This run uses the IHP SG13G2 PDK with a modified .lib file. The gates' delay, capacitance and power values were changed, so the results differ from those of the original IHP SG13G2. The other PDK files (.lef, .gds, wire RC) are unchanged.

## config.mk

```make
export PLATFORM = ihp-sg13g2
export DESIGN_NAME = fpf_encoder_iter
export DESIGN_NICKNAME = d
export VERILOG_FILES = /design/src/rtl/fpf_encoder_iter.sv
export SDC_FILE = /design/constraint.sdc
export NUM_CORES = 1
export LEC_CHECK = 0
export BUFFER_PORTS_ARGS = -buffer_cell sg13g2_buf_1
export CORE_MARGIN = 22
export CORE_UTILIZATION = 67
export CTS_CLUSTER_DIAMETER = 30
export DETAILED_ROUTE_END_ITERATION = 7
export LIB_FILES = /design/modified/sg13g2_stdcell_typ_1p20V_25C.lib
export PLACE_DENSITY = 0.86
export SKIP_CTS_REPAIR_TIMING = 1
export SLEW_MARGIN = 0
export SYNTH_ARGS = -nofsm -noshare
export SYNTH_HDL_FRONTEND = slang
export SYNTH_SLANG_ARGS = --single-unit
```

## constraint.sdc

```tcl
create_clock -name clock -period 3.3 [get_ports clock]
set_input_delay 0.66 -clock clock [delete_from_list [all_inputs] [get_ports clock]]
set_output_delay 0.66 -clock clock [all_outputs]
set_load 0.02 [all_outputs]
```

## src/rtl/fpf_encoder_iter.sv

```systemverilog
// Multi-cycle Fibonacci-weighted forbidden-pattern-free (FPF) encoder.
// Resolves BITS_PER_CYCLE code bits per cycle, MSB first, with valid/ready on both sides.

function automatic longint unsigned fpf_encoder_iter_fib(input int unsigned n);
  longint unsigned a;
  longint unsigned b;
  longint unsigned t;
  a = 64'd0;
  b = 64'd1;
  for (int unsigned i = 0; i < n; i++) begin
    t = a + b;
    a = b;
    b = t;
  end
  return a;
endfunction

module fpf_encoder_iter #(
  parameter  int unsigned CODE_W         = 25,
  parameter  int unsigned BITS_PER_CYCLE = 1,
  localparam int unsigned DATA_W         = $clog2(fpf_encoder_iter_fib(CODE_W + 2))
) (
  input  logic              clock,
  input  logic              reset_n,
  input  logic              in_valid,
  output logic              in_ready,
  input  logic [DATA_W-1:0] in_data,
  output logic              out_valid,
  input  logic              out_ready,
  output logic [CODE_W-1:0] out_code,
  output logic              out_err
);

  localparam int unsigned CMP_W = DATA_W + 1;
  localparam int unsigned IDX_W = $clog2(CODE_W + 1);

  typedef logic [CODE_W:0][CMP_W-1:0] w_tab_t;

  // w_k = F(k+1); one extra bit so w_CODE_W fits alongside the comparisons
  function automatic w_tab_t weights();
    w_tab_t t;
    for (int unsigned k = 0; k <= CODE_W; k++) begin
      t[k] = CMP_W'(fpf_encoder_iter_fib(k + 1));
    end
    return t;
  endfunction

  localparam w_tab_t           W     = weights();
  localparam logic [CMP_W-1:0] LIMIT = CMP_W'(fpf_encoder_iter_fib(CODE_W + 2));

  typedef enum logic [1:0] {IDLE, RUN, DONE} state_t;

  state_t              r_state;
  logic                r_in_ready;
  logic                r_out_valid;
  logic                r_out_err;
  logic [CODE_W-1:0]   r_code;
  logic [DATA_W-1:0]   r_rem;
  logic [IDX_W-1:0]    r_idx;
  logic                r_prev;

  logic [DATA_W-1:0]   w_rem;
  logic [IDX_W-1:0]    w_idx;
  logic                w_prev;
  logic                w_bit;
  logic                w_last;
  logic [CODE_W-1:0]   w_code;
  logic                w_oor;

  assign w_oor = ({1'b0, in_data} >= LIMIT);

  // One cycle's worth of bit decisions as a combinational chain
  always_comb begin
    w_rem  = r_rem;
    w_idx  = r_idx;
    w_prev = r_prev;
    w_code = r_code;
    w_bit  = 1'b0;
    w_last = 1'b0;
    for (int unsigned j = 0; j < BITS_PER_CYCLE; j++) begin
      if (w_idx != '0) begin
        if ({1'b0, w_rem} < W[w_idx]) begin
          w_bit = 1'b0;
        end else if ({1'b0, w_rem} >= W[w_idx + IDX_W'(1)]) begin
          w_bit = 1'b1;
        end else begin
          w_bit = w_prev;
        end
        if (w_bit) begin
          w_rem = w_rem - DATA_W'(W[w_idx]);
        end
        w_code[w_idx] = w_bit;
        w_prev        = w_bit;
        w_idx         = w_idx - IDX_W'(1);
      end
    end
    if (w_idx == '0) begin
      w_code[0] = w_rem[0];
      w_last    = 1'b1;
    end
  end

  always_ff @(posedge clock or negedge reset_n) begin
    if (!reset_n) begin
      r_state     <= IDLE;
      r_in_ready  <= 1'b1;
      r_out_valid <= 1'b0;
      r_out_err   <= 1'b0;
      r_code      <= '0;
      r_rem       <= '0;
      r_idx       <= '0;
      r_prev      <= 1'b0;
    end else begin
      case (r_state)
        IDLE: begin
          if (in_valid) begin
            r_in_ready <= 1'b0;
            r_rem      <= in_data;
            r_idx      <= IDX_W'(CODE_W - 1);
            r_prev     <= 1'b0;
            r_code     <= '0;
            if (w_oor) begin
              r_out_err <= 1'b1;
              r_state   <= DONE;
            end else begin
              r_state   <= RUN;
            end
          end
        end
        RUN: begin
          r_rem  <= w_rem;
          r_idx  <= w_idx;
          r_prev <= w_prev;
          r_code <= w_code;
          if (w_last) begin
            r_state <= DONE;
          end
        end
        DONE: begin
          // Valid rises one cycle after entering DONE; code is kept after the handshake
          if (!r_out_valid) begin
            r_out_valid <= 1'b1;
          end else if (out_ready) begin
            r_out_valid <= 1'b0;
            r_out_err   <= 1'b0;
            r_in_ready  <= 1'b1;
            r_state     <= IDLE;
          end
        end
        default: r_state <= IDLE;
      endcase
    end
  end

  assign in_ready  = r_in_ready;
  assign out_valid = r_out_valid;
  assign out_code  = r_code;
  assign out_err   = r_out_err;

endmodule
```

## ihp-sg13g2_excerpts/config.mk

```make
# From ihp-sg13g2/config.mk (excerpt)
# The design's config.mk overrides what is set with ?=.
export DONT_USE_CELLS += \
sg13g2_lgcp_1 \
sg13g2_sighold \
sg13g2_slgcp_1 \
sg13g2_dfrbp_2
export IO_PLACER_V ?= Metal2
export IO_PLACER_H ?= Metal3
export MIN_ROUTING_LAYER    ?= Metal2
export MAX_ROUTING_LAYER    ?= Metal5
```

## ihp-sg13g2_excerpts/tech.lef

```lef
# From ihp-sg13g2/lef/sg13g2_tech.lef (excerpt)
LAYER Metal2
  TYPE ROUTING ;
  DIRECTION VERTICAL ;
  PITCH 0.48 ;
  WIDTH 0.20 ;
END Metal2
LAYER Metal3
  TYPE ROUTING ;
  DIRECTION HORIZONTAL ;
  PITCH 0.42 ;
  WIDTH 0.20 ;
END Metal3
LAYER Metal4
  TYPE ROUTING ;
  DIRECTION VERTICAL ;
  PITCH 0.48 ;
  WIDTH 0.20 ;
END Metal4
LAYER Metal5
  TYPE ROUTING ;
  DIRECTION HORIZONTAL ;
  PITCH 0.42 ;
  WIDTH 0.20 ;
END Metal5
# From ihp-sg13g2/lef/sg13g2_stdcell.lef (excerpt)
SITE CoreSite
  CLASS CORE ;
  SIZE 0.48 BY 3.78 ;
END CoreSite
```

## ihp-sg13g2_excerpts/setRC.tcl

```tcl
# From ihp-sg13g2/setRC.tcl (excerpt)
# kohm/um and pF/um, for estimates until the routed wires are extracted.
set_layer_rc -layer Metal2 -resistance 2.53519E-03 -capacitance 1.69121E-04
set_layer_rc -layer Metal3 -resistance 1.54329E-03 -capacitance 1.82832E-04
set_layer_rc -layer Metal4 -resistance 6.31424E-04 -capacitance 1.66454E-04
set_layer_rc -layer Metal5 -resistance 6.84051E-04 -capacitance 8.57431E-05
set_wire_rc -signal -resistance 2.07259E-03 -capacitance 1.73072E-04
set_wire_rc -clock -resistance 2.48603E-03 -capacitance 1.44812E-04
```

## ihp-sg13g2_excerpts/modified/cells.lib

```liberty
/* modified .lib: these are not the original PDK's values */
/* An excerpt, not the whole library; the values are the modified ones that the flow read. Cells:
   for some kinds of gate, the type with the most instances after synthesis (run 1). It also covers
   part of the worst setup path after layout (run 1). Some of that path's arcs have their delay
   table, with only the index points near the path's slews and loads. Of an arc's conditions, only
   those that set its delay on the path are kept. The other tables are samples, cut to their first
   index points. Other cells, attributes and tables are omitted. */
/* /design/modified/sg13g2_stdcell_typ_1p20V_25C.lib (modified) */
library (sg13g2_stdcell_typ_1p20V_25C) {
  delay_model : table_lookup;
  capacitive_load_unit (1,pf);
  leakage_power_unit : "1pW";
  time_unit : "1ns";
  voltage_unit : "1V";
  nom_voltage : 1.2;
  power_lut_template (POWER_7x7ds1) {
    variable_1 : input_transition_time;
    variable_2 : total_output_net_capacitance;
  }
  lu_table_template (TIMING_DELAY_7x7ds1) {
    variable_1 : input_net_transition;
    variable_2 : total_output_net_capacitance;
  }
  power_lut_template (passive_POWER_7x1ds1) {
    variable_1 : input_transition_time;
  }
  cell (sg13g2_a21o_1) {
    area : 12.7008;
    pin (X) {
      direction : "output";
      function : "((A1*A2)+B1)";
      timing () {
        related_pin : "B1";
        timing_sense : positive_unate;
        timing_type : combinational;
        when : "(A1 * !A2)";
        cell_rise (TIMING_DELAY_7x7ds1) {
          index_1 ("0.0966, 0.174");
          index_2 ("0.001, 0.0234");
          values ( \
            "0.0991214, 0.176469", \
            "0.123348, 0.203355" \
          );
        }
      }
    }
    pin (A1) {
      direction : "input";
      capacitance : 0.00236429;
    }
    pin (A2) {
      direction : "input";
      capacitance : 0.00244239;
    }
    pin (B1) {
      direction : "input";
      capacitance : 0.00228952;
    }
  }
  cell (sg13g2_a21oi_1) {
    area : 9.072;
    cell_leakage_power : 48.0803;
    pin (Y) {
      direction : "output";
      function : "!((A1*A2)+B1)";
      internal_power () {
        related_pin : "B1";
        rise_power (POWER_7x7ds1) {
          index_1 ("0.0186, 0.0966");
          index_2 ("0.001, 0.0234");
          values ( \
            "0.00282212, 0.00338519", \
            "0.00274732, 0.00307201" \
          );
        }
      }
    }
    pin (A1) {
      direction : "input";
      capacitance : 0.00262211;
    }
    pin (A2) {
      direction : "input";
      capacitance : 0.00265306;
    }
    pin (B1) {
      direction : "input";
      capacitance : 0.00250411;
    }
  }
  cell (sg13g2_and2_1) {
    area : 9.072;
    cell_leakage_power : 111.464;
    pin (X) {
      direction : "output";
      function : "(A*B)";
      timing () {
        related_pin : "A";
        timing_sense : positive_unate;
        timing_type : combinational;
        cell_rise (TIMING_DELAY_7x7ds1) {
          index_1 ("0.0186, 0.0966");
          index_2 ("0.001, 0.0234");
          values ( \
            "0.0649715, 0.13238", \
            "0.0965175, 0.16488" \
          );
        }
      }
    }
    pin (A) {
      direction : "input";
      capacitance : 0.00251713;
    }
    pin (B) {
      direction : "input";
      capacitance : 0.00251076;
    }
  }
  cell (sg13g2_buf_1) {
    area : 7.2576;
    cell_leakage_power : 45.23;
    pin (X) {
      direction : "output";
      function : "A";
    }
    pin (A) {
      direction : "input";
      capacitance : 0.00233129;
    }
  }
  cell (sg13g2_buf_2) {
    area : 9.072;
    pin (X) {
      direction : "output";
      function : "A";
      timing () {
        related_pin : "A";
        timing_sense : positive_unate;
        timing_type : combinational;
        cell_rise (TIMING_DELAY_7x7ds1) {
          index_1 ("0.0966, 0.174");
          index_2 ("0.001, 0.0468");
          values ( \
            "0.0832225, 0.146603", \
            "0.104782, 0.169482" \
          );
        }
      }
    }
    pin (A) {
      direction : "input";
      capacitance : 0.00269784;
    }
  }
  cell (sg13g2_dfrbpq_1) {
    area : 48.9888;
    cell_leakage_power : 372.677;
    pin (Q) {
      direction : "output";
      function : "IQ";
      timing () {
        related_pin : "CLK";
        timing_sense : non_unate;
        timing_type : rising_edge;
        cell_rise (TIMING_DELAY_7x7ds1) {
          index_1 ("0.0186, 0.0966, 0.174");
          index_2 ("0.001, 0.0234");
          values ( \
            "0.157875, 0.223772", \
            "0.195822, 0.262299", \
            "0.221748, 0.288102" \
          );
        }
      }
    }
    pin (CLK) {
      direction : "input";
      capacitance : 0.00301895;
      internal_power () {
        rise_power (passive_POWER_7x1ds1) {
          index_1 ("0.0186, 0.0966, 0.174");
          values ( \
            "0.0101631, 0.00980766, 0.00983195" \
          );
        }
      }
    }
    pin (D) {
      direction : "input";
      capacitance : 0.00154739;
    }
    pin (RESET_B) {
      direction : "input";
      capacitance : 0.00554446;
    }
    ff (IQ,IQN) {
      clear : "RESET_B'";
      clocked_on : "CLK";
      next_state : "D";
    }
  }
  cell (sg13g2_inv_1) {
    area : 5.4432;
    cell_leakage_power : 23.9412;
    pin (Y) {
      direction : "output";
      function : "!(A)";
      timing () {
        related_pin : "A";
        timing_sense : negative_unate;
        timing_type : combinational;
        cell_rise (TIMING_DELAY_7x7ds1) {
          index_1 ("0.0186, 0.0966, 0.174");
          index_2 ("0.001, 0.0234, 0.039");
          values ( \
            "0.0131614, 0.054334, 0.0820077", \
            "0.0254934, 0.0815226, 0.110299", \
            "0.031654, 0.103059, 0.135192" \
          );
        }
      }
    }
    pin (A) {
      direction : "input";
      capacitance : 0.00243733;
    }
  }
  cell (sg13g2_mux2_1) {
    area : 18.144;
    cell_leakage_power : 155.194;
    pin (X) {
      direction : "output";
      function : "(!S*A0)+(S*A1)";
      timing () {
        related_pin : "A0";
        timing_sense : positive_unate;
        timing_type : combinational;
        cell_rise (TIMING_DELAY_7x7ds1) {
          index_1 ("0.0186, 0.0966, 0.174");
          index_2 ("0.001, 0.0234");
          values ( \
            "0.0723191, 0.136964", \
            "0.104828, 0.169777", \
            "0.12695, 0.192716" \
          );
        }
      }
    }
    pin (A0) {
      direction : "input";
      capacitance : 0.00241908;
    }
    pin (A1) {
      direction : "input";
      capacitance : 0.00250961;
    }
    pin (S) {
      direction : "input";
      capacitance : 0.00439377;
    }
  }
  cell (sg13g2_nand2_1) {
    area : 7.2576;
    cell_leakage_power : 36.5605;
    pin (Y) {
      direction : "output";
      function : "!(A*B)";
      timing () {
        related_pin : "B";
        timing_sense : negative_unate;
        timing_type : combinational;
        cell_fall (TIMING_DELAY_7x7ds1) {
          index_1 ("0.0186, 0.0966, 0.174");
          index_2 ("0.001, 0.0234");
          values ( \
            "0.0248932, 0.0910043", \
            "0.042383, 0.117193", \
            "0.0525196, 0.139415" \
          );
        }
      }
    }
    pin (A) {
      direction : "input";
      capacitance : 0.00213559;
    }
    pin (B) {
      direction : "input";
      capacitance : 0.00220381;
    }
  }
  cell (sg13g2_nor2_1) {
    area : 7.2576;
    cell_leakage_power : 49.7541;
    pin (Y) {
      direction : "output";
      function : "!(A+B)";
      timing () {
        related_pin : "B";
        timing_sense : negative_unate;
        timing_type : combinational;
        cell_fall (TIMING_DELAY_7x7ds1) {
          index_1 ("0.0966, 0.174");
          index_2 ("0.0234, 0.039");
          values ( \
            "0.109001, 0.143044", \
            "0.140283, 0.180351" \
          );
        }
      }
    }
    pin (A) {
      direction : "input";
      capacitance : 0.00331434;
    }
    pin (B) {
      direction : "input";
      capacitance : 0.00318178;
    }
  }
  cell (sg13g2_o21ai_1) {
    area : 9.072;
    cell_leakage_power : 82.316;
    pin (Y) {
      direction : "output";
      function : "!((A1+A2)*B1)";
      timing () {
        related_pin : "A2";
        timing_sense : negative_unate;
        timing_type : combinational;
        cell_rise (TIMING_DELAY_7x7ds1) {
          index_1 ("0.0186, 0.0966");
          index_2 ("0.001, 0.0234");
          values ( \
            "0.0666715, 0.246655", \
            "0.100203, 0.287271" \
          );
        }
      }
      internal_power () {
        related_pin : "B1";
        rise_power (POWER_7x7ds1) {
          index_1 ("0.0186, 0.0966, 0.174");
          index_2 ("0.001, 0.0234");
          values ( \
            "0.00298622, 0.00389179", \
            "0.00271579, 0.0034756", \
            "0.00297724, 0.00322053" \
          );
        }
      }
    }
    pin (A1) {
      direction : "input";
      capacitance : 0.00293325;
    }
    pin (A2) {
      direction : "input";
      capacitance : 0.00290632;
    }
    pin (B1) {
      direction : "input";
      capacitance : 0.00279238;
    }
  }
  cell (sg13g2_or2_1) {
    area : 9.072;
    cell_leakage_power : 43.6601;
    pin (X) {
      direction : "output";
      function : "(A+B)";
      timing () {
        related_pin : "B";
        timing_sense : positive_unate;
        timing_type : combinational;
        cell_rise (TIMING_DELAY_7x7ds1) {
          index_1 ("0.0186, 0.0966, 0.174");
          index_2 ("0.0234, 0.039, 0.0648");
          values ( \
            "0.081293, 0.111187, 0.160526", \
            "0.105354, 0.13535, 0.184836", \
            "0.120721, 0.150605, 0.199862" \
          );
        }
      }
    }
    pin (A) {
      direction : "input";
      capacitance : 0.00237;
    }
    pin (B) {
      direction : "input";
      capacitance : 0.00220524;
    }
  }
  cell (sg13g2_xnor2_1) {
    area : 14.5152;
    cell_leakage_power : 83.7498;
    pin (Y) {
      direction : "output";
      function : "!(A^B)";
      timing () {
        related_pin : "A";
        timing_sense : non_unate;
        timing_type : combinational;
        cell_rise (TIMING_DELAY_7x7ds1) {
          index_1 ("0.0186, 0.0966, 0.174");
          index_2 ("0.001, 0.0234");
          values ( \
            "0.0435169, 0.149132", \
            "0.0655502, 0.174866", \
            "0.0792378, 0.197094" \
          );
        }
      }
    }
    pin (A) {
      direction : "input";
      capacitance : 0.004385;
    }
    pin (B) {
      direction : "input";
      capacitance : 0.00396888;
    }
  }
}
```

Results with the modified .lib:
======== After elaboration in Yosys (flattened, before gate mapping) ========
Memories as Yosys holds them, arrays and structs flattened.
Cells that the tools add are included.
Widths: inputs -> output; s select.
operators by class
  $add $sub $neg .......................... 3
  order comparisons ....................... 6
  equal/unequal tests ..................... 10
  muxes and demuxes ....................... 39
  reductions and logical operators ........ 13
operators by type and width
  operator              count
  $mux 18               3
  $mux 25               2
  $pmux 25 s2           1
  $mux 19               2
  $pmux 18 s2           1
  $bwmux 25             1
  $ge 18x19->1          1
  $lt 18x19->1          1
  $ge 18x18->1 const B  1
  $sub 18x18->18        1
  $mux 1                16
  $lt 5x6->1 const B    2
  $ne 2x2->1 const B    6
  $reduce_and 4->1      3
  $mux 2                5
  $mux 5                2
  $pmux 5 s2            1
  $pmux 1 s2            3
  $pmux 2 s3            1
  $reduce_and 3->1      2
  $add 5x1->5 const B   1
  $demux 1 s5           1
  $ge 5x1->1 const B    1
  $logic_not 5->1       1
  11 further kinds      12
word-level totals
  flip-flop bits (word level) ............. 54
  ROM bits ................................ 1216
  input port bits ......................... 22
  output and inout port bits .............. 28
  logic and storage cells ................. 83
  memories kept ........................... 2
memory list
  memory           depth  width  rd ports  clocked after Yosys merged registers in  write ports  line  text
  (no name shown)  32     19     1         0                                        0            90    w_rem = w_rem - DATA_W'(W[w_idx]);
  (no name shown)  32     19     1         0                                        0            84    end else if ({1'b0, w_rem} >= W[w_idx + IDX_W'(1)]) begin

======== Logic depth before layout (Yosys ltp) ========
Gate-level depths: netlist (run 1).
  depth after elaboration ................. 11
  mapped depth ............................ 21
  depth with buffers taken out ............ 13

======== Worst setup path after synthesis (run 1) ========
OpenSTA, ideal clock, no wires.
  path kind ............................... flip-flop to flip-flop
  start ................................... register r_idx[1]
  end ..................................... register r_rem[0]
  library setup time ...................... 145 ps
  arrival ................................. 2037 ps
  data required time ...................... 3155 ps
  setup slack ............................. 1118 ps
  cell stages (with the launch flop) ...... 18
  path buffers ............................ 4
  clock period less this slack ............ 2182 ps
  cell sequence ........................... dfrbpq_1 > buf_16 > buf_8 > nand2b_1 > buf_2 > o21ai_1 > a221oi_1 > xnor2_1 > or4_1 > nor3_2 > a221oi_1 > buf_4 > a21oi_2 > a21oi_2 > nor3_2 > and3_1 > mux2_1 > a221oi_1
on the way
  word-level cells in the longest chain between the ends .. 10
  elaborated cells on any way between the ends .. 15
  classes of those cells .................. 2 x add/sub; 2 x order compare; 8 x mux; 1 x reduce/logical; 2 x memory
ends and longest elaborated chain
  what                           line  text
  from (decl)                    59    logic [IDX_W-1:0] r_idx;
  from (signal assigned)         119   r_idx <= IDX_W'(CODE_W - 1);
  from (signal assigned)         132   r_idx <= w_idx;
  $add 5x1->5                    84
  $mem_v2 32x19                  --
  $mux 19 (implied by the code)  84
  $ge 18x19->1                   84
  $mux 1                         84
  $mux 1                         82    if ({1'b0, w_rem} < W[w_idx]) begin
  $mux 1                         81    if (w_idx != '0) begin
  $mux 18                        89    if (w_bit) begin
  $mux 18 (*)                    81
  $pmux 18 s2 (*)                114   case (r_state)
  to (signal assigned)           118   r_rem <= in_data;
  to (signal assigned)           131   r_rem <= w_rem;
  to (decl)                      58    logic [DATA_W-1:0] r_rem;
Every way passes the cells marked *; elsewhere a longest branch is shown, timed or not. The select of a mux whose other input is x is not followed.
A chain may end at the register's enable or synchronous reset.

======== Worst setup path after layout (run 1) ========
  start ................................... register r_idx[1]
  end ..................................... register r_code[3], in the netlist out_code[3]
on the way
  word-level cells in the longest chain between the ends .. 10
  elaborated cells on any way between the ends .. 21
  classes of those cells .................. 1 x add/sub; 4 x order compare; 1 x eq/ne; 10 x mux; 3 x reduce/logical; 2 x memory
ends and longest elaborated chain
  what                           line  text
  $add 5x1->5                    84
  $mem_v2 32x19                  --
  $mux 19 (implied by the code)  84
  $ge 18x19->1                   84
  $mux 1                         84
  $mux 1                         82
  $mux 1                         81
  $bwmux 25                      92    w_code[w_idx] = w_bit;
  $mux 25                        81
  $pmux 25 s2                    114
  to (signal assigned)           134   r_code <= w_code;
  to (decl)                      57    logic [CODE_W-1:0] r_code;
Parallel ways exist; a longest one is shown, timed or not. The select of a mux whose other input is x is not followed.

======== The excerpt's cells in the synthesized netlist (run 1) ========
cells by type
  cell              count  area of all instances (sq um)
  o21ai_1           132    1197.5
  nand2_1           69     500.8
  nor2_1            68     493.5
  a21oi_1           67     607.8
  dfrbpq_1          54     2645.4
  buf_1             36     261.3
  inv_1             31     168.7
  a21o_1            20     254.0
  and2_1            20     181.4
  xnor2_1           19     275.8
  buf_2             16     145.2
  or2_1             8      72.6
  mux2_1            6      108.9
  other types (24)  221    2751.1
  total             767    9663.9

======== Slew, load and delay along the final worst setup path (run 1) ========
Loads are pin plus wire capacitance. Wire resistance can move a delay away from a plain table lookup.
start of the path
  path kind ............................... flip-flop to flip-flop
  clock arrival at the launching flip-flop .. 0.2169 ns
arc by arc
  cell      pins      transitions   input wire delay (ns)  input slew (ns)  fanout  output load (pF)  arc delay (ns)
  dfrbpq_1  CLK -> Q  rise -> rise  0.0000                 0.0578           5       0.0152            0.2188
  buf_1     A -> X    rise -> rise  0.0001                 0.0706           8       0.0354            0.1523
  buf_1     A -> X    rise -> rise  0.0009                 0.1335           8       0.0379            0.1775
  or2_1     B -> X    rise -> rise  0.0004                 0.1424           6       0.0358            0.1379
  nor2_1    B -> Y    rise -> fall  0.0002                 0.1041           6       0.0389            0.1461
  o21ai_1   A1 -> Y   fall -> rise  0.0004                 0.1248           2       0.0126            0.2131
  a21oi_1   A2 -> Y   rise -> fall  0.0002                 0.1812           1       0.0028            0.1167
  a21o_1    B1 -> X   fall -> fall  0.0000                 0.0666           1       0.0044            0.1366
  o21ai_1   A1 -> Y   fall -> rise  0.0000                 0.0356           3       0.0161            0.2044
  a21oi_1   A1 -> Y   rise -> fall  0.0004                 0.2138           1       0.0038            0.1259
  o21ai_1   A1 -> Y   fall -> rise  0.0000                 0.0851           2       0.0096            0.1738
  a21o_1    B1 -> X   rise -> rise  0.0001                 0.1480           2       0.0065            0.1347
  nand3_1   B -> Y    rise -> fall  0.0001                 0.0481           6       0.0366            0.1987
  nor2_2    B -> Y    fall -> rise  0.0007                 0.2469           7       0.0261            0.1742
  buf_1     A -> X    rise -> rise  0.0001                 0.1437           7       0.0366            0.1768
  buf_2     A -> X    rise -> rise  0.0010                 0.1378           8       0.0316            0.1370
  nand2_1   B -> Y    rise -> fall  0.0010                 0.0676           3       0.0139            0.0770
  o21ai_1   A2 -> Y   fall -> rise  0.0000                 0.0772           1       0.0036            0.1135
at the end point
  arrival ................................. 3.0376 ns
  data required time ...................... 3.3692 ns
  setup slack ............................. 0.3316 ns

Results with the modified .lib:
==> impl_metrics.tcl, run 1 <==
set metrics [dict create \
    status "finished clean" \
    r2r-end "out_code[3]" \
    comb_power_share_pct 70.7 \
    synth_area_leaders "dfrbpq_1 27%, o21ai_1 12%, a21oi_1 6.3%" \
    fmax_mhz 336.9 \
    holdPathStages 2 \
    tns_ns 0 \
    multi_input_area_sq_mm 0.005975 \
    crit_type "reg -> reg" \
    cts.sinks 54 \
    cts_tree "built" \
    synth.net_count 789 \
    nWellTaps 0 \
    maxSlewHeadroom_pct 80.16 \
    p_seq_share_pct 22.9 \
    antenna_left 0 \
    rsz0062_at_grt "false" \
    vias_per_cell 7.302 \
    p_sw_share_pct 45.18 \
    start_util_pct 68.74 \
    hold_start "out_code[24]" \
    nets 850 \
    antenna_found_initial 0 \
    grt_usage_pct 11.52 \
    synthCells 767 \
    maxCapViolations 0 \
    routed_wl_um 22990 \
    cellInternalPower_mw 2.735 \
    power_density_mw_per_mm2 507.6 \
    coreArea_sq_mm 0.01406 \
    synth_area_leader_cell "dfrbpq_1" \
    diodes 0 \
    wl_per_cell_um 27.76 \
    p_sw_mw 2.254 \
    required_ns 3.37 \
    io_buffers 49 \
    ir_drop_uv 12240 \
    regArea_sq_mm 0.002645 \
    synth_flop_cell "dfrbpq_1" \
    dp.cells 817 \
    n_fill_cell 733 \
    finalClockSkew_ns 0.01422 \
    dr.pass1.iters 5 \
    cp-end-kind "flip-flop" \
    worstSetupStartpointType "flip-flop" \
    rows 31 \
    gp_congestion 0.5763 \
    cts_buffers 9 \
    layout-drive-gt1-share_pct 3.986 \
    hold_violations 0 \
    worstMarginPinSlew_ns 0.4975 \
    synthesis.area_sq_mm 0.009665 \
    clkSlewWorstSetupHoldPaths_ns 0.06 \
    min_period_ns 2.968 \
    die_x_um 164.1 \
    num_vias 6046 \
    r2r-start "r_idx[1]" \
    drt_iter0_markers 489 \
    r2r_cells 17 \
    synth_top_area_share_pct 27.37 \
    drv_fanout 0 \
    io_pins 50 \
    root_buffer "buf_4" \
    clockBufferDepth 2 \
    grt_max_degree 9 \
    hp-class "reg -> reg" \
    holdPathEnd "out_code[24]" \
    dp_hpwl_um 18420 \
    grt-ovfl-total 0 \
    p_leak_nw 211.3 \
    ctsHtreeMaxLevel 3 \
    first_global_vias 5500 \
    setup_viol 0 \
    r2r_setup_slack_ns 0.33 \
    grt_pass1_wl_um 35920 \
    syn_to_final_growth_pct 1.689 \
    ys_seq_elements 54 \
    drv_slew 0 \
    yosysWarnings 1 \
    fin_cells 828 \
    pwr-share-clk_pct 6.4 \
    fin_crit_sh_pct 89.95 \
    dieHeight_um 164.1 \
    synthDistinctLibCells 37 \
    arrival_ns 3.04 \
    ys_seq_area_share_pct 27.37 \
    dieArea_sq_mm 0.02693 \
    route.detailed.drc 0 \
    synth.avg_cell_area_sq_um 12.60 \
    clk_latency_ns 0.22 \
    crit_fanout 8 \
]
## Yosys cell counts (2+ instances only)
cell,count
buf_1,36
and3_1,4
nand3b_1,14
buf_16,3
nor2_1,68
nand3_1,22
a221oi_1,17
o21ai_1,132
xnor2_1,19
and2_1,20
nand2_2,2
nor4_1,7
dfrbpq_1,54
or4_1,2
and4_1,8
nor4_2,2
a21oi_2,4
nor3_2,2
a21oi_1,67
inv_1,31
nor2b_1,11
nand2_1,69
or2_1,8
buf_2,16
mux2_1,6
xor2_1,6
nor3_1,19
nor2b_2,3
a21o_1,20
nor2_2,4
or3_1,7
buf_4,7
nand2b_1,20
buf_8,10
nand4_1,10
a22oi_1,36
## registers in the layout, indices dropped and copies added, names as in the netlist
signal and flops:
r_state 2, r_prev 1, out_err 1, out_code 25, in_ready 1, out_valid 1, r_idx 5, r_rem 18
## power groups by stage
stage | registers (mW) | clock network [mW] | logic [mW]
after floorplan | 1.11 | 0 | 3.08
after global placement | 1.14 | 0 | 3.31
after detailed placement | 1.15 | 0 | 3.41
after CTS | 1.14 | 0.327 | 3.42
after global routing | 1.16 | 0.350 | 3.80
final | 1.14 | 0.322 | 3.53
## routing by layer
| layer | wire, um | vias up | GRT usage [%] |
|---|---|---|---|
| Metal1 | - | 2870 | - |
| Metal2 | 10990 | 2734 | 29.25 |
| Metal3 | 9627 | 427 | 16.99 |
| Metal4 | 2259 | 15 | 1.397 |
| Metal5 | 115 | - | 0.1065 |
## kinds of logic after synthesis
group                  count (synthesis)  share of synthesized area [%]
AND/OR/NAND/NOR                      303                          28.39
AO/OA/AOI/OAI                        276                          28.51
buffers and inverters                103                          10.85
flip-flops                            54                          27.37
XOR/XNOR                              25                          3.755
multiplexers                           6                          1.126
## cells in the final DEF (no fill, tap or decap), drive strengths merged
| cell | netlist | layout |
|---|---|---|
| nand4 | 10 | 10 |
| or3 | 7 | 7 |
| or2 | 8 | 8 |
| and2 | 20 | 20 |
| xnor2 | 19 | 19 |
| and3 | 4 | 4 |
| buf | 72 | 133 |
| nand3 | 22 | 22 |
| mux2 | 6 | 6 |
| nand3b | 14 | 14 |
| a221oi | 17 | 17 |
| inv | 31 | 31 |
| o21ai | 132 | 132 |
| nand2b | 21 | 21 |
| nand2 | 71 | 71 |
| and4 | 8 | 8 |
| a21o | 20 | 20 |
| xor2 | 6 | 6 |
| a22oi | 36 | 36 |
| nor2 | 72 | 72 |
| or4 | 2 | 2 |
| nor3 | 21 | 21 |
| nor4 | 9 | 9 |
| nor2b | 14 | 14 |
| a21oi | 71 | 71 |
| dfrbpq | 54 | 54 |
## critical path, cell delays in order (launching register included)
cell and delay (ns):
dfrbpq_1 0.22, buf_1 0.15, buf_1 0.18, or2_1 0.14, nor2_1 0.15, o21ai_1 0.21, a21oi_1 0.12, a21o_1 0.14
o21ai_1 0.20, a21oi_1 0.13, o21ai_1 0.17, a21o_1 0.13, nand3_1 0.20, nor2_2 0.17, buf_1 0.18, buf_2 0.14
nand2_1 0.08, o21ai_1 0.11
## how the worst max path moves through the flow
stage / startpoint / endpoint / slack (ns)
after floorplan: r_idx[1] / r_rem[0] / 1.12
after global placement: r_idx[1] / r_rem[12] / 0.49
after detailed placement: r_idx[1] / out_code[3] / 0.40
after CTS: r_idx[1] / out_code[3] / 0.35
after global routing: r_idx[1] / r_rem[12] / 0.07
final: r_idx[1] / out_code[3] / 0.33
## through the flow
stage | hold slack [ns] | total power [mW] | setup slack [ns] | area [sq um] | utilization (%)
2_1_floorplan | 0.2673 | 4.190 | 1.118 | 9665 | -
3_3_place_gp | 0.2676 | 4.456 | 0.4863 | 9676 | 68.81
3_5_place_dp | 0.2855 | 4.557 | 0.3959 | 9676 | 68.81
4_1_cts | 0.2997 | 4.889 | 0.3516 | 9825 | 69.87
5_1_grt | 0.3136 | 5.308 | 0.07184 | 9829 | 69.90
6_report | 0.2966 | 4.989 | 0.3316 | 9829 | 69.90
## area by class of cell
type,count,area share (%)
multi-input cells,610,60.79
repair buffers,122,9.064
clock buffers,11,1.514
inverters,31,1.717
flip-flops and latches,54,26.92
Power figures use the tool's default switching activity.
==> inputs of run 2 (changes only) <==
--- a/config.mk
+++ b/config.mk
@@ -6,6 +6,7 @@
 export NUM_CORES = 1
 export LEC_CHECK = 0
 export BUFFER_PORTS_ARGS = -buffer_cell sg13g2_buf_1
+export CORE_ASPECT_RATIO = 1.2
 export CORE_MARGIN = 22
 export CORE_UTILIZATION = 67
 export CTS_CLUSTER_DIAMETER = 30
Results with the modified .lib:
==> impl_metrics.tcl, run 2 (synthesized netlist as in run 1, its figures left out) <==
set metrics [dict create \
    status "finished clean" \
    nets 856 \
    final_cell_mix "132 x o21ai_1, 128 x buf_1, 69 x nand2_1" \
    dr.pass1.iters 5 \
    crit_family "compound AO/OA/AOI/OAI gates" \
    route.detailed.drc 0 \
    syn_to_final_growth_pct 2.046 \
    drv_slew 0 \
    cts_tree "built" \
    hp-class "reg -> reg" \
    comb_power_share_pct 70.7 \
    antenna_left 0 \
    min_period_ns 3.025 \
    max_stage_delay_ns 0.37 \
    setup_viol 0 \
    start_util_pct 68.72 \
    stdcell_area_sq_mm 0.009863 \
    worstSetupStartpointType "flip-flop" \
    path_cells "buf_1, buf_1, buf_1, buf_1, a22oi_1, o21ai_1, and2_1, nor3_2, a221oi_1, a21oi_2, a21oi_2, nor3_2, buf_1, and3_1, mux2_1, a221oi_1" \
    die_x_um 153.6 \
    clk_latency_ns 0.22 \
    post-place-ws_ns 0.3730 \
    fin_cells 834 \
    crit_fanout 8 \
    grt_use_metal3_pct 16.12 \
    pwr-share-clk_pct 6.4 \
    fmax_mhz 330.6 \
    dp.cells 823 \
    dp_hpwl_um 19000 \
    grt_usage_pct 11.51 \
    gp_congestion 0.6370 \
    cellInternalPower_mw 2.739 \
    tns_ns 0 \
    n_fill_cell 729 \
    required_ns 3.36 \
    grtUsagemetal4_pct 1.640 \
    p_sw_mw 2.285 \
    root_buffer "buf_4" \
    p_sw_share_pct 45.49 \
    ctsHtreeMaxLevel 3 \
    nWellTaps 0 \
    rows 34 \
    cts_buffers 9 \
    gr-usage-metal2_pct 30.25 \
    rsz0062_at_grt "false" \
    crit_type "reg -> reg" \
    finalClockSkew_ns 0.01101 \
    diodes 0 \
    busiest_layer "Metal2" \
    power_density_mw_per_mm2 509.4 \
    worstMarginPinSlew_ns 0.4398 \
    grt_max_degree 9 \
    regArea_sq_mm 0.002645 \
    cp_slowest_cell "a221oi_1" \
    largest_reg_flops 25 \
    cp-end-kind "flip-flop" \
    maxCapViolations 0 \
    routed_wl_um 23300 \
    dieHeight_um 175.6 \
    multi_input_area_sq_mm 0.005971 \
    grt_pass1_wl_um 36010 \
    crit_buf_inv 5 \
    drv_fanout 0 \
    p_leak_nw 209.9 \
    clockBufferDepth 2 \
    vias_per_cell 7.519 \
    num_vias 6271 \
    io_pins 50 \
    clkSlewWorstSetupHoldPaths_ns 0.04 \
    final_common_cell "o21ai_1" \
    first_global_vias 5549 \
    maxSlewHeadroom_pct 82.46 \
    drt_iter0_markers 641 \
    ir_drop_uv 6404 \
    cts.sinks 54 \
    p_seq_share_pct 23.0 \
    hold_violations 0 \
    arrival_ns 3.09 \
    path_common_cell "buf_1" \
    grt-ovfl-total 0 \
    fin_crit_sh_pct 91.67 \
    io_buffers 49 \
    place_area_sq_mm 0.009714 \
    coreArea_sq_mm 0.01407 \
    dieArea_sq_mm 0.02697 \
    wl_per_cell_um 27.94 \
    layout-drive-gt1-share_pct 3.477 \
    finalWorstSetupSlack_ns 0.2749 \
    final_util_pct 70.12 \
    antenna_found_initial 0 \
]
-- run 2: cell count changes in the layout (fill, tap and decap cells not counted) --
cell    previous run  this run
buf_1            119       128
buf_2              5         2
nor2_2             5         4
nor2_1            67        68
-- run 2: metal layers --
layer,wire length (um),vias up
Metal5,149,-
Metal4,3301,24
Metal3,9429,504
Metal2,10420,2856
Metal1,-,2887
-- run 2: path summary, 6_finish.rpt --
kind | startpoint | to | slack, ns | cells after the start
max | r_idx[0] | r_rem[0] | 0.27 | 16
min in group asynchronous | reset_n | r_rem[10] | 0.71 | 1
max reg2reg | r_idx[0] | r_rem[0] | 0.27 | 16
min reg2reg | out_code[16] | out_code[16] | 0.28 | 2
min | out_code[16] | out_code[16] | 0.28 | 2
max in group asynchronous | reset_n | r_idx[0] | 1.79 | 4
-- run 2: layout make-up --
cell class              instances  share of cell area, %
multi-input cells             610                  60.54
flip-flops and latches         54                  26.82
repair buffers                128                  9.419
inverters                      31                  1.711
clock buffers                  11                  1.508
-- run 2: through the flow --
step	total power, mW	hold WS, ns
after floorplan	4.190	0.2673
after global placement	4.478	0.2701
after detailed placement	4.593	0.2736
after CTS	4.929	0.2858
after global routing	5.340	0.2991
final	5.024	0.2833
-- run 2: tightest hold or removal path, stage by stage (launching register included) --
cell and delay (ns):
dfrbpq_1 0.19, nand2_1 0.03, o21ai_1 0.04
-- run 2: power by group through the flow --
stage / logic (mW) / clock network, mW / registers (mW)
final: 3.55 / 0.319 / 1.15
after global routing: 3.82 / 0.345 / 1.17
after CTS: 3.46 / 0.320 / 1.15
after global placement: 3.32 / 0 / 1.16
after floorplan: 3.08 / 0 / 1.11
after detailed placement: 3.43 / 0 / 1.16
